==> config.mk <==
export PLATFORM = asap7
export DESIGN_NAME = pt_axi4lite_initiator
export DESIGN_NICKNAME = d
export VERILOG_FILES = /design/src/rtl/pt_axi4lite_initiator.sv
export SDC_FILE = /design/constraint.sdc
export NUM_CORES = 1
export LEC_CHECK = 0
export ABC_AREA = 1
export BUFFER_PORTS_ARGS = -buffer_cell BUFx2_ASAP7_75t_R
export CORE_MARGIN = 1.2
export CORE_UTILIZATION = 25
export CORNER = TC
export CTS_BUF_LIST = BUFx8_ASAP7_75t_R
export CTS_CLUSTER_SIZE = 28
export DETAILED_ROUTE_END_ITERATION = 8
export PLACE_DENSITY = 0.53
export SYNTH_ARGS = -nofsm -noshare
export SYNTH_HDL_FRONTEND = slang
export SYNTH_SLANG_ARGS = --single-unit
==> constraint.sdc <==
# times in ps, capacitances in fF
create_clock -name i_clk -period 230 [get_ports i_clk]
set_input_delay 46 -clock i_clk [delete_from_list [all_inputs] [get_ports i_clk]]
set_output_delay 46 -clock i_clk [all_outputs]
set_load 2 [all_outputs]
==> src/rtl/pt_axi4lite_initiator.sv <==
// Register-request to AXI4-Lite master bridge, one transaction in flight.
// Ports: i_clk/i_rst, req channel (address, wr_data, write, valid/ready),
//   rsp channel (rd_data, write, error, valid/ready), o_idle, and the
//   five AXI4-Lite master channels AW, W, B, AR, R.
module pt_axi4lite_initiator #(
  parameter int AXI_ADDR_W = 32,
  parameter int RF_ADDR_W = 32,
  parameter int DATA_W = 64,
  parameter logic [2:0] PROT = 3'b000
) (
  input  logic i_clk,
  input  logic i_rst,
  output logic o_idle,
  input  logic [RF_ADDR_W-1:0] i_req_address,
  input  logic [DATA_W-1:0] i_req_wr_data,
  input  logic i_req_write,
  input  logic i_req_valid,
  output logic o_req_ready,
  output logic [DATA_W-1:0] o_rsp_rd_data,
  output logic o_rsp_write,
  output logic o_rsp_error,
  output logic o_rsp_valid,
  input  logic i_rsp_ready,
  output logic [AXI_ADDR_W-1:0] o_awaddr,
  output logic [2:0] o_awprot,
  output logic o_awvalid,
  input  logic i_awready,
  output logic [DATA_W-1:0] o_wdata,
  output logic [DATA_W/8-1:0] o_wstrb,
  output logic o_wvalid,
  input  logic i_wready,
  input  logic [1:0] i_bresp,
  input  logic i_bvalid,
  output logic o_bready,
  output logic [AXI_ADDR_W-1:0] o_araddr,
  output logic [2:0] o_arprot,
  output logic o_arvalid,
  input  logic i_arready,
  input  logic [DATA_W-1:0] i_rdata,
  input  logic [1:0] i_rresp,
  input  logic i_rvalid,
  output logic o_rready
);

  typedef enum logic [2:0] {
    IDLE, WR_REQ, WR_RSP, RD_REQ, RD_RSP, RESPOND
  } state_t;

  state_t state_q;
  state_t state_d;

  logic [RF_ADDR_W-1:0] addr_q;
  logic [DATA_W-1:0] wdata_q;
  logic [DATA_W-1:0] rd_data_q;
  logic write_q;
  logic err_q;
  logic aw_done_q;
  logic w_done_q;
  logic aw_hs;
  logic w_hs;
  logic req_hs;

  // Only the error bit (bit 1) of xRESP matters: SLVERR and DECERR.
  logic unused_resp;
  assign unused_resp = i_bresp[0] ^ i_rresp[0];

  assign aw_hs = o_awvalid && i_awready;
  assign w_hs = o_wvalid && i_wready;
  assign req_hs = i_req_valid && o_req_ready;

  assign o_idle = (state_q == IDLE) && !i_req_valid;
  assign o_awaddr = AXI_ADDR_W'(addr_q);
  assign o_araddr = AXI_ADDR_W'(addr_q);
  assign o_wdata = wdata_q;
  assign o_wstrb = '1;
  assign o_awprot = PROT;
  assign o_arprot = PROT;
  assign o_rsp_rd_data = rd_data_q;
  assign o_rsp_write = write_q;
  assign o_rsp_error = err_q;

  always_ff @(posedge i_clk) begin
    if (i_rst) begin
      state_q <= IDLE;
    end else begin
      state_q <= state_d;
    end
  end

  always_comb begin
    state_d = state_q;
    o_req_ready = 1'b0;
    o_awvalid = 1'b0;
    o_wvalid = 1'b0;
    o_bready = 1'b0;
    o_arvalid = 1'b0;
    o_rready = 1'b0;
    o_rsp_valid = 1'b0;
    unique case (state_q)
      IDLE: begin
        o_req_ready = 1'b1;
        if (i_req_valid) begin
          state_d = i_req_write ? WR_REQ : RD_REQ;
        end
      end
      WR_REQ: begin
        // AW and W complete independently, in either order.
        o_awvalid = !aw_done_q;
        o_wvalid = !w_done_q;
        if ((aw_done_q || i_awready) && (w_done_q || i_wready)) begin
          state_d = WR_RSP;
        end
      end
      WR_RSP: begin
        o_bready = 1'b1;
        if (i_bvalid) begin
          state_d = RESPOND;
        end
      end
      RD_REQ: begin
        o_arvalid = 1'b1;
        if (i_arready) begin
          state_d = RD_RSP;
        end
      end
      RD_RSP: begin
        o_rready = 1'b1;
        if (i_rvalid) begin
          state_d = RESPOND;
        end
      end
      RESPOND: begin
        o_rsp_valid = 1'b1;
        if (i_rsp_ready) begin
          state_d = IDLE;
        end
      end
      default: state_d = IDLE;
    endcase
  end

  always_ff @(posedge i_clk) begin
    if (i_rst) begin
      addr_q <= '0;
      wdata_q <= '0;
      write_q <= 1'b0;
      rd_data_q <= '0;
      err_q <= 1'b0;
      aw_done_q <= 1'b0;
      w_done_q <= 1'b0;
    end else begin
      if (req_hs) begin
        addr_q <= i_req_address;
        wdata_q <= i_req_wr_data;
        write_q <= i_req_write;
        aw_done_q <= 1'b0;
        w_done_q <= 1'b0;
      end
      if (aw_hs) begin
        aw_done_q <= 1'b1;
      end
      if (w_hs) begin
        w_done_q <= 1'b1;
      end
      if (o_bready && i_bvalid) begin
        err_q <= i_bresp[1];
        rd_data_q <= '0;
      end
      if (o_rready && i_rvalid) begin
        err_q <= i_rresp[1];
        rd_data_q <= i_rdata;
      end
    end
  end

endmodule

# Yosys cells after proc, flatten, opt, wreduce, memory -nomap -nowiden
# Cells that the tools add are included.
# op_classes
n_reduce_logical	17
n_eq_ne	11
n_mux	22
# ops
op	n
two-way mux 64 bit	2
two-way mux 3 bit	6
case mux 3 bit (6 select lines)	1
two-way mux 1 bit	12
!= test 2 bit (second input constant)	6
logical AND 1 bit	7
equality test 3 x 2 -> 1 bit (second input constant)	2
equality test 3 bit (second input constant)	2
AND reduction 6 bit	1
nonzero test 2 bit	3
equality test 3 x 1 -> 1 bit (second input constant)	1
logical NOT 1 bit	3
logical NOT 3 bit	1
logical OR 1 bit	2
two-way mux 2 bit	1
# totals
register_bits	167
word_cells	58
inputBits	174
out_inout_bits	216

# Depth between registers and ports, before layout
# Gate-level depths: netlist of run 1.
# logic_depth
depth_word	5
mapped_depth	10
ltp_nobuf	7

# Worst setup path after synthesis of run 1
# No wires, ideal clock.
# synth_path
path_kind	register to register
from	register state_q[2]
to	register wdata_q[56], in the netlist o_wdata[56]
setup_time_ps	17.9
synth_period_minus_slack_ps	269.5
path_buffers	3
required_ps	212.1
t_arrival_ps	251.6
path_stages_with_launch	9
slack_ps	-39.5
cell_sequence	DFFHQNx1 BUFx3 INVx1 NOR2x2 NAND2x2 BUFx3 BUFx4f OA21x2 OA21x2
# synth_via
elab_chain_len	3
# synth_lines
element	line	text
start: declaration	49	state_t state_q;
start signal: assignment	86	state_q <= state_d;
logical NOT 3 bit	99	unique case (state_q)
two-way mux 1 bit	99	
via o_req_ready	18	output logic o_req_ready,
logical AND 1 bit	69	assign req_hs = i_req_valid && o_req_ready;
end signal: assignment	154	wdata_q <= i_req_wr_data;
end: declaration	53	logic [DATA_W-1:0] wdata_q;
# The timed path passes the listed nets, and every way through them passes these cells.
# A chain may end at the register's enable or synchronous reset.

# Final worst setup path of run 1
# layout_path
from	register state_q[0]
to	register addr_q[0], in the netlist o_araddr[0]
# layout_via
elab_chain_len	3
# layout_lines
element	line	text
logical NOT 3 bit	99	
two-way mux 1 bit	99	
logical AND 1 bit	69	
end signal: assignment	153	addr_q <= i_req_address;
end: declaration	52	logic [RF_ADDR_W-1:0] addr_q;
# No other way between the ends.

==> results of run 1 <==
[flip-flops by register name, summed over array words and instances, names as in the netlist]
name           count
w_done_q           1
o_araddr          32
o_wdata           64
o_rsp_rd_data     64
aw_done_q          1
o_rsp_write        1
o_rsp_error        1
state_q            3
[worst reg2reg max path: stages (launching register included)]
cell	delay [ps]
DFFHQNx1	54
BUFx3	24
NAND2x2	16
BUFx6f	21
NOR2x2	12
BUFx6f	20
NAND2x2	17
BUFx6f	27
BUFx12f	23
BUFx12f	19
OA21x2	23
OA21x2	21
[per-layer routing]
layer  vias up  part of all wire
M7           -                 0
M6           0                 0
M5           0             0.065
M4         186              0.16
M3         607              0.40
M2        4396              0.37
M1        3430                 -
[report_power, final]
group | internal (uW) | switching [uW]
Sequential | 1180 | 52.3
Combinational | 1030 | 874
Clock | 295 | 353
Total | 2510 | 1280
[repair_timing]
item,4_1_cts,5_1_grt
cloned,22,11
pin swaps,59,30
gates resized for setup,129,60
hold buffers,64,0
setup endpoints to repair,175,175
setup buffers,23,21
hold endpoints to repair,64,0
[per-stage QoR]
stage | total power, uW | hold slack (ps)
6_report | 3790 | 13.5
5_1_grt | 3930 | 6.23
4_1_cts | 3740 | 8.24
3_5_place_dp | 2650 | 64.1
3_3_place_gp | 2650 | 64.0
2_1_floorplan | 2260 | 53.0
[path summary, 6_finish.rpt]
check	startpoint	to	slack (ps)	cells past startpoint
setup / recovery	state_q[0]$_SDFFE_PP0P_	o_araddr[0]$_SDFFE_PP0P_	-57	11
hold / removal	i_req_address[26]	o_araddr[26]$_SDFFE_PP0P_	14	3
setup reg to reg	state_q[0]$_SDFFE_PP0P_	o_araddr[0]$_SDFFE_PP0P_	-57	11
hold reg to reg	o_rsp_rd_data[6]$_SDFFE_PP0P_	o_rsp_rd_data[6]$_SDFFE_PP0P_	64	3
[area by class of cell]
| cell class | count | area share |
|---|---|---|
| timing repair buffer | 538 | 0.323 |
| sequential | 167 | 0.309 |
| multi-input combinational | 367 | 0.256 |
| inverter | 172 | 0.0494 |
| tap | 148 | 0.0274 |
| clock buffer | 18 | 0.0200 |
| clock inverter | 14 | 0.00916 |
| tie | 14 | 0.00388 |
| timing repair inverter | 2 | 0.00231 |
[cells by family (layout without fill, tap and decap cells)]
family / Yosys count / after routing / synth area share
DFF: 167 / 167 / 0.468
and+or+nand+nor: 97 / 97 / 0.0886
buffers and inverters: 272 / 744 / 0.149
AOI/OAI and AO/OA: 270 / 270 / 0.293
other: 2 / 14 / 0.000842
[cells in the final DEF, fill, tap and decap left out, drive strengths merged]
| cell type | synthesis | layout |
|---|---|---|
| AND2 | 7 | 7 |
| AO21 | 3 | 3 |
| AO22 | 2 | 2 |
| AOI21 | 3 | 3 |
| AOI22 | 64 | 64 |
| BUF | 100 | 556 |
| CKINVDC | 0 | 1 |
| DFFHQN | 167 | 167 |
| INV | 172 | 187 |
| NAND2 | 9 | 9 |
| NAND3 | 2 | 2 |
| NOR2 | 75 | 75 |
| NOR3 | 4 | 4 |
| OA21 | 194 | 194 |
| OAI21 | 3 | 3 |
| OAI22 | 1 | 1 |
| TIEHI | 1 | 8 |
| TIELO | 1 | 6 |
==> reports/results.ini, run 1 <==
[worst_setup_path]
arrival_ps=344
path_cells=BUFx3 -> NAND2x2 -> BUFx6f -> NOR2x2 -> BUFx6f -> NAND2x2 -> BUFx6f -> BUFx12f -> BUFx12f -> OA21x2 -> OA21x2
slowest_delay_ps=54
worstPathRequired_ps=287
crit_slowest_cell=DFFHQNx1
critPathBufInv=6
path_max_fanout=8
cp-start-kind=flip-flop
end_kind=flip-flop
critPathKind=flip-flop to flip-flop
critPathTopFamily=buffers and inverters
crit_top_cell=BUFx6f

[synth]
synthTopCellsByArea=DFFHQNx1, OA21x2, AOI22x1, INVx1, NOR2x1
synth.top_cell.area_share=0.468
netlist_area_um2=104
ys_warn_count=1
async_flop_share=0
yosys-top-cells-count=OA21x2, INVx1, DFFHQNx1
synth.most_common_cell=OA21x2
synth.avg_cell_area_um2=0.129
syn_inst=808
yosys.cell_types.count=23
yosysTopAreaCell=DFFHQNx1
synth-seq-cells=167
yosysSeqAreaShare=0.468
synth_flop_cell=DFFHQNx1

[cts]
cts.sinks=167
ctsRootBufferMaster=BUFx8
cts_tree=built
cts_buffers=17
clk_pin_slew_worst_paths_ps=19
cts_buffer_depth=2
h-tree-depth=4
clk_latency_ps=68

[finish]
nNetsFinal=1453
final_util=0.389
seqCellArea_um2=48.7
fin_area_um2=158
fillers=1981
finalNonFillerCells=1440
antennaDiodeCount=0
drive_gt1_frac=0.611
area_growth_pct=51.6
multi_input_area_um2=40.3

[route]
drtPass1Iterations=2
finalWirelength_um=3220
wl_m3_um=1300
viasPerCell=5.99
num_vias=8619
wl_m2_um=1190
m4_length_um=522
drc=0
ant_nets=0
drt_first_iter_violations=167
detail_route.wl_per_cell_um=2.24

[grt]
grt_pass1_vias=8419
grt_pass1_wl_um=4690
busiest_layer=M2
grt.m2_usage=0.155
use_m4=0.0580
grt_max_degree=66
grt_overflow=0
use_m3=0.126
grt_usage=0.0745

[power]
p_per_area_nw_per_um2=24000
ir_worst_vdd_mv=6.81
p_leak_uw=0.169

[floorplanning]
fp.dieH_um=22.8
die-width_um=22.8
core_area_um2=406
die_area_um2=519
boundaryPins=390
initial_core_util=0.256
rows=74

[timing]
skew_ps=5.17
drv_slew=0
setup_violations=175
finalCritPeriodShare=1.25
rsz0062_at_grt=true
fmax_mhz=3480
slew_headroom=0.481
tns_ps=-8323
finalHoldViolations=0
tightest_slew_ps=166
min_period_ps=287
fin_ws_ps=-57.3

[run_status]
violations=negative setup slack
status=finished with violations

[flow_run]
drv_cap=0

[placed_design]
dp.cells=1285
hpwl_um=2260
dpl_cell_area_um2=133
numPortBuffers=373
gp_congestion=0.554
dp_worst_setup_slack_ps=-28.2

[min_path]
hold_class=primary input to flip-flop

(Power assumes the default switching activity.)
==> inputs of run 2 (changes only) <==
CORE_ASPECT_RATIO = 1.25   (was unset)
==> run 2 against run 1 <==
The run still ends with negative setup slack unresolved. Die area increased by 0.12%. Sequential share of layout area is 0.29 points lower. Largest power group unchanged. Critical path depth down 1. Flip-flop and latch count unchanged. Total power decreased by 0.25%. Critical path type unchanged. Final cell count up 1.7%. Highest routed layer unchanged. Core utilization up 0.28 points. Fmax up 1.3%. Clock skew down 0.78 ps. Worst hold slack improved by 2.3 ps.
==> reports/results.ini, run 2 (synthesized netlist as in run 1, its figures left out) <==
[worst_setup_path]
rr_worst_depth=10
arrival_ps=337
slowest_delay_ps=55
cp_num_cells=10
end_kind=flip-flop
worstPathRequired_ps=283
crit_slowest_cell=DFFHQNx1
cp-start-kind=flip-flop
path_cells=BUFx3 -> NAND2x2 -> NOR2x2 -> BUFx6f -> NAND2x2 -> BUFx6f -> BUFx12f -> BUFx12f -> OA21x2 -> OA21x2
path_max_fanout=8
critPathTopFamily=buffers and inverters
critPathKind=flip-flop to flip-flop
critPathBufInv=5

[timing]
finalCritPeriodShare=1.23
whs_ps=15.8
min_period_ps=284
skew_ps=4.40
slew_headroom=0.573
setup_violations=175
finalHoldViolations=0
rsz0062_at_grt=true
tightest_slew_ps=137
drv_slew=0
fin_ws_ps=-53.6
fmax_mhz=3530

[route]
ant_nets=0
viasPerCell=5.93
drc=0
detail_route.wl_per_cell_um=2.20
num_vias=8677
drtPass1Iterations=4
drt_first_iter_violations=89
finalWirelength_um=3220

[min_path]
min_path_cells=3
hold_class=primary input to flip-flop

[finish]
mostFrequentLayoutCell=BUFx2
antennaDiodeCount=0
drive_gt1_frac=0.617
fillers=1928
area_growth_pct=53.1
final_cell_mix=BUFx2, OA21x2, DFFHQNx1
nNetsFinal=1460
final_util=0.391
finalNonFillerCells=1464

[cts]
cts_tree=built
clk_pin_slew_worst_paths_ps=19
clk_latency_ps=66
cts_buffer_depth=2
h-tree-depth=4
cts.sinks=167
cts_buffers=17
ctsRootBufferMaster=BUFx8

[floorplanning]
boundaryPins=390
die-width_um=20.6
rows=83
die_area_um2=520
initial_core_util=0.256
core_area_um2=407
fp.dieH_um=25.2

[grt]
grt_pass1_vias=8405
grt_usage=0.0733
grt_pass1_wl_um=4720
grt_overflow=0
grt_max_degree=66

[power]
p_leak_uw=0.171
total_power_uw=3780
p_per_area_nw_per_um2=23700
ir_worst_vdd_mv=7.20

[placed_design]
gp_congestion=0.547
numPortBuffers=373
hpwl_um=2220
dp.cells=1309

[run_status]
status=finished with violations
violations=negative setup slack

[flow_run]
drv_cap=0

## run 2: path summary, 6_finish.rpt
check / startpoint / endpoint / slack (ps)
worst min register to register: o_rsp_rd_data[17]$_SDFFE_PP0P_ / o_rsp_rd_data[17]$_SDFFE_PP0P_ / 64
worst max register to register: state_q[1]$_SDFFE_PP0P_ / o_araddr[22]$_SDFFE_PP0P_ / -54
worst max-delay path: state_q[1]$_SDFFE_PP0P_ / o_araddr[22]$_SDFFE_PP0P_ / -54
worst min-delay path: i_req_wr_data[48] / o_wdata[48]$_SDFFE_PP0P_ / 16
## run 2: worst reg2reg max path, stage by stage, from the launching register on
cell	delay (ps)
DFFHQNx1	55
BUFx3	26
NAND2x2	19
NOR2x2	19
BUFx6f	21
NAND2x2	21
BUFx6f	26
BUFx12f	19
BUFx12f	18
OA21x2	25
OA21x2	21
## run 2: what timing repair did
item                       in CTS  in global routing
pin swaps                      62                 37
gates resized for setup       145                 61
setup buffers                  29                 18
gates cloned                   26                  5
hold endpoints to repair       64                  0
setup endpoints to repair     174                175
hold buffers                   64                  0
## run 2: layout make-up
class / instances / area, um^2 / share of cell area
timing repair buffer: 545 / 51.8 / 0.325
tie: 14 / 0.612 / 0.00385
clock buffer: 17 / 2.97 / 0.0187
multi-input combinational: 367 / 40.7 / 0.256
sequential: 167 / 48.7 / 0.306
clock inverter: 14 / 1.46 / 0.00916
tap: 166 / 4.84 / 0.0304
timing repair inverter: 2 / 0.262 / 0.00165
inverter: 172 / 7.83 / 0.0492
## run 2: metrics by stage
stage	cell area (um^2)	TNS (ps)	setup WS (ps)
2_1_floorplan	105	-4609	-36.1
3_3_place_gp	135	-3701	-30.8
3_5_place_dp	135	-3812	-30.2
4_1_cts	157	-6283	-60.2
5_1_grt	159	-8987	-66.7
6_report	159	-6998	-53.6
## run 2: layer usage
| metal | global-route usage | wire (um) | up-vias |
|---|---|---|---|
| M2 | 0.156 | 1250 | 4476 |
| M7 | 0 | 0 | - |
| M3 | 0.126 | 1320 | 601 |
| M1 | - | - | 3442 |
| M5 | 0.0291 | 156 | 0 |
| M4 | 0.0535 | 491 | 158 |
| M6 | 0 | 0 | 0 |
## run 2: power by group
group	leakage (uW)	switching, uW	total, uW	internal, uW
clock network	0.00553	349	630	281
logic	0.128	882	1910	1030
registers	0.0372	50.6	1230	1180
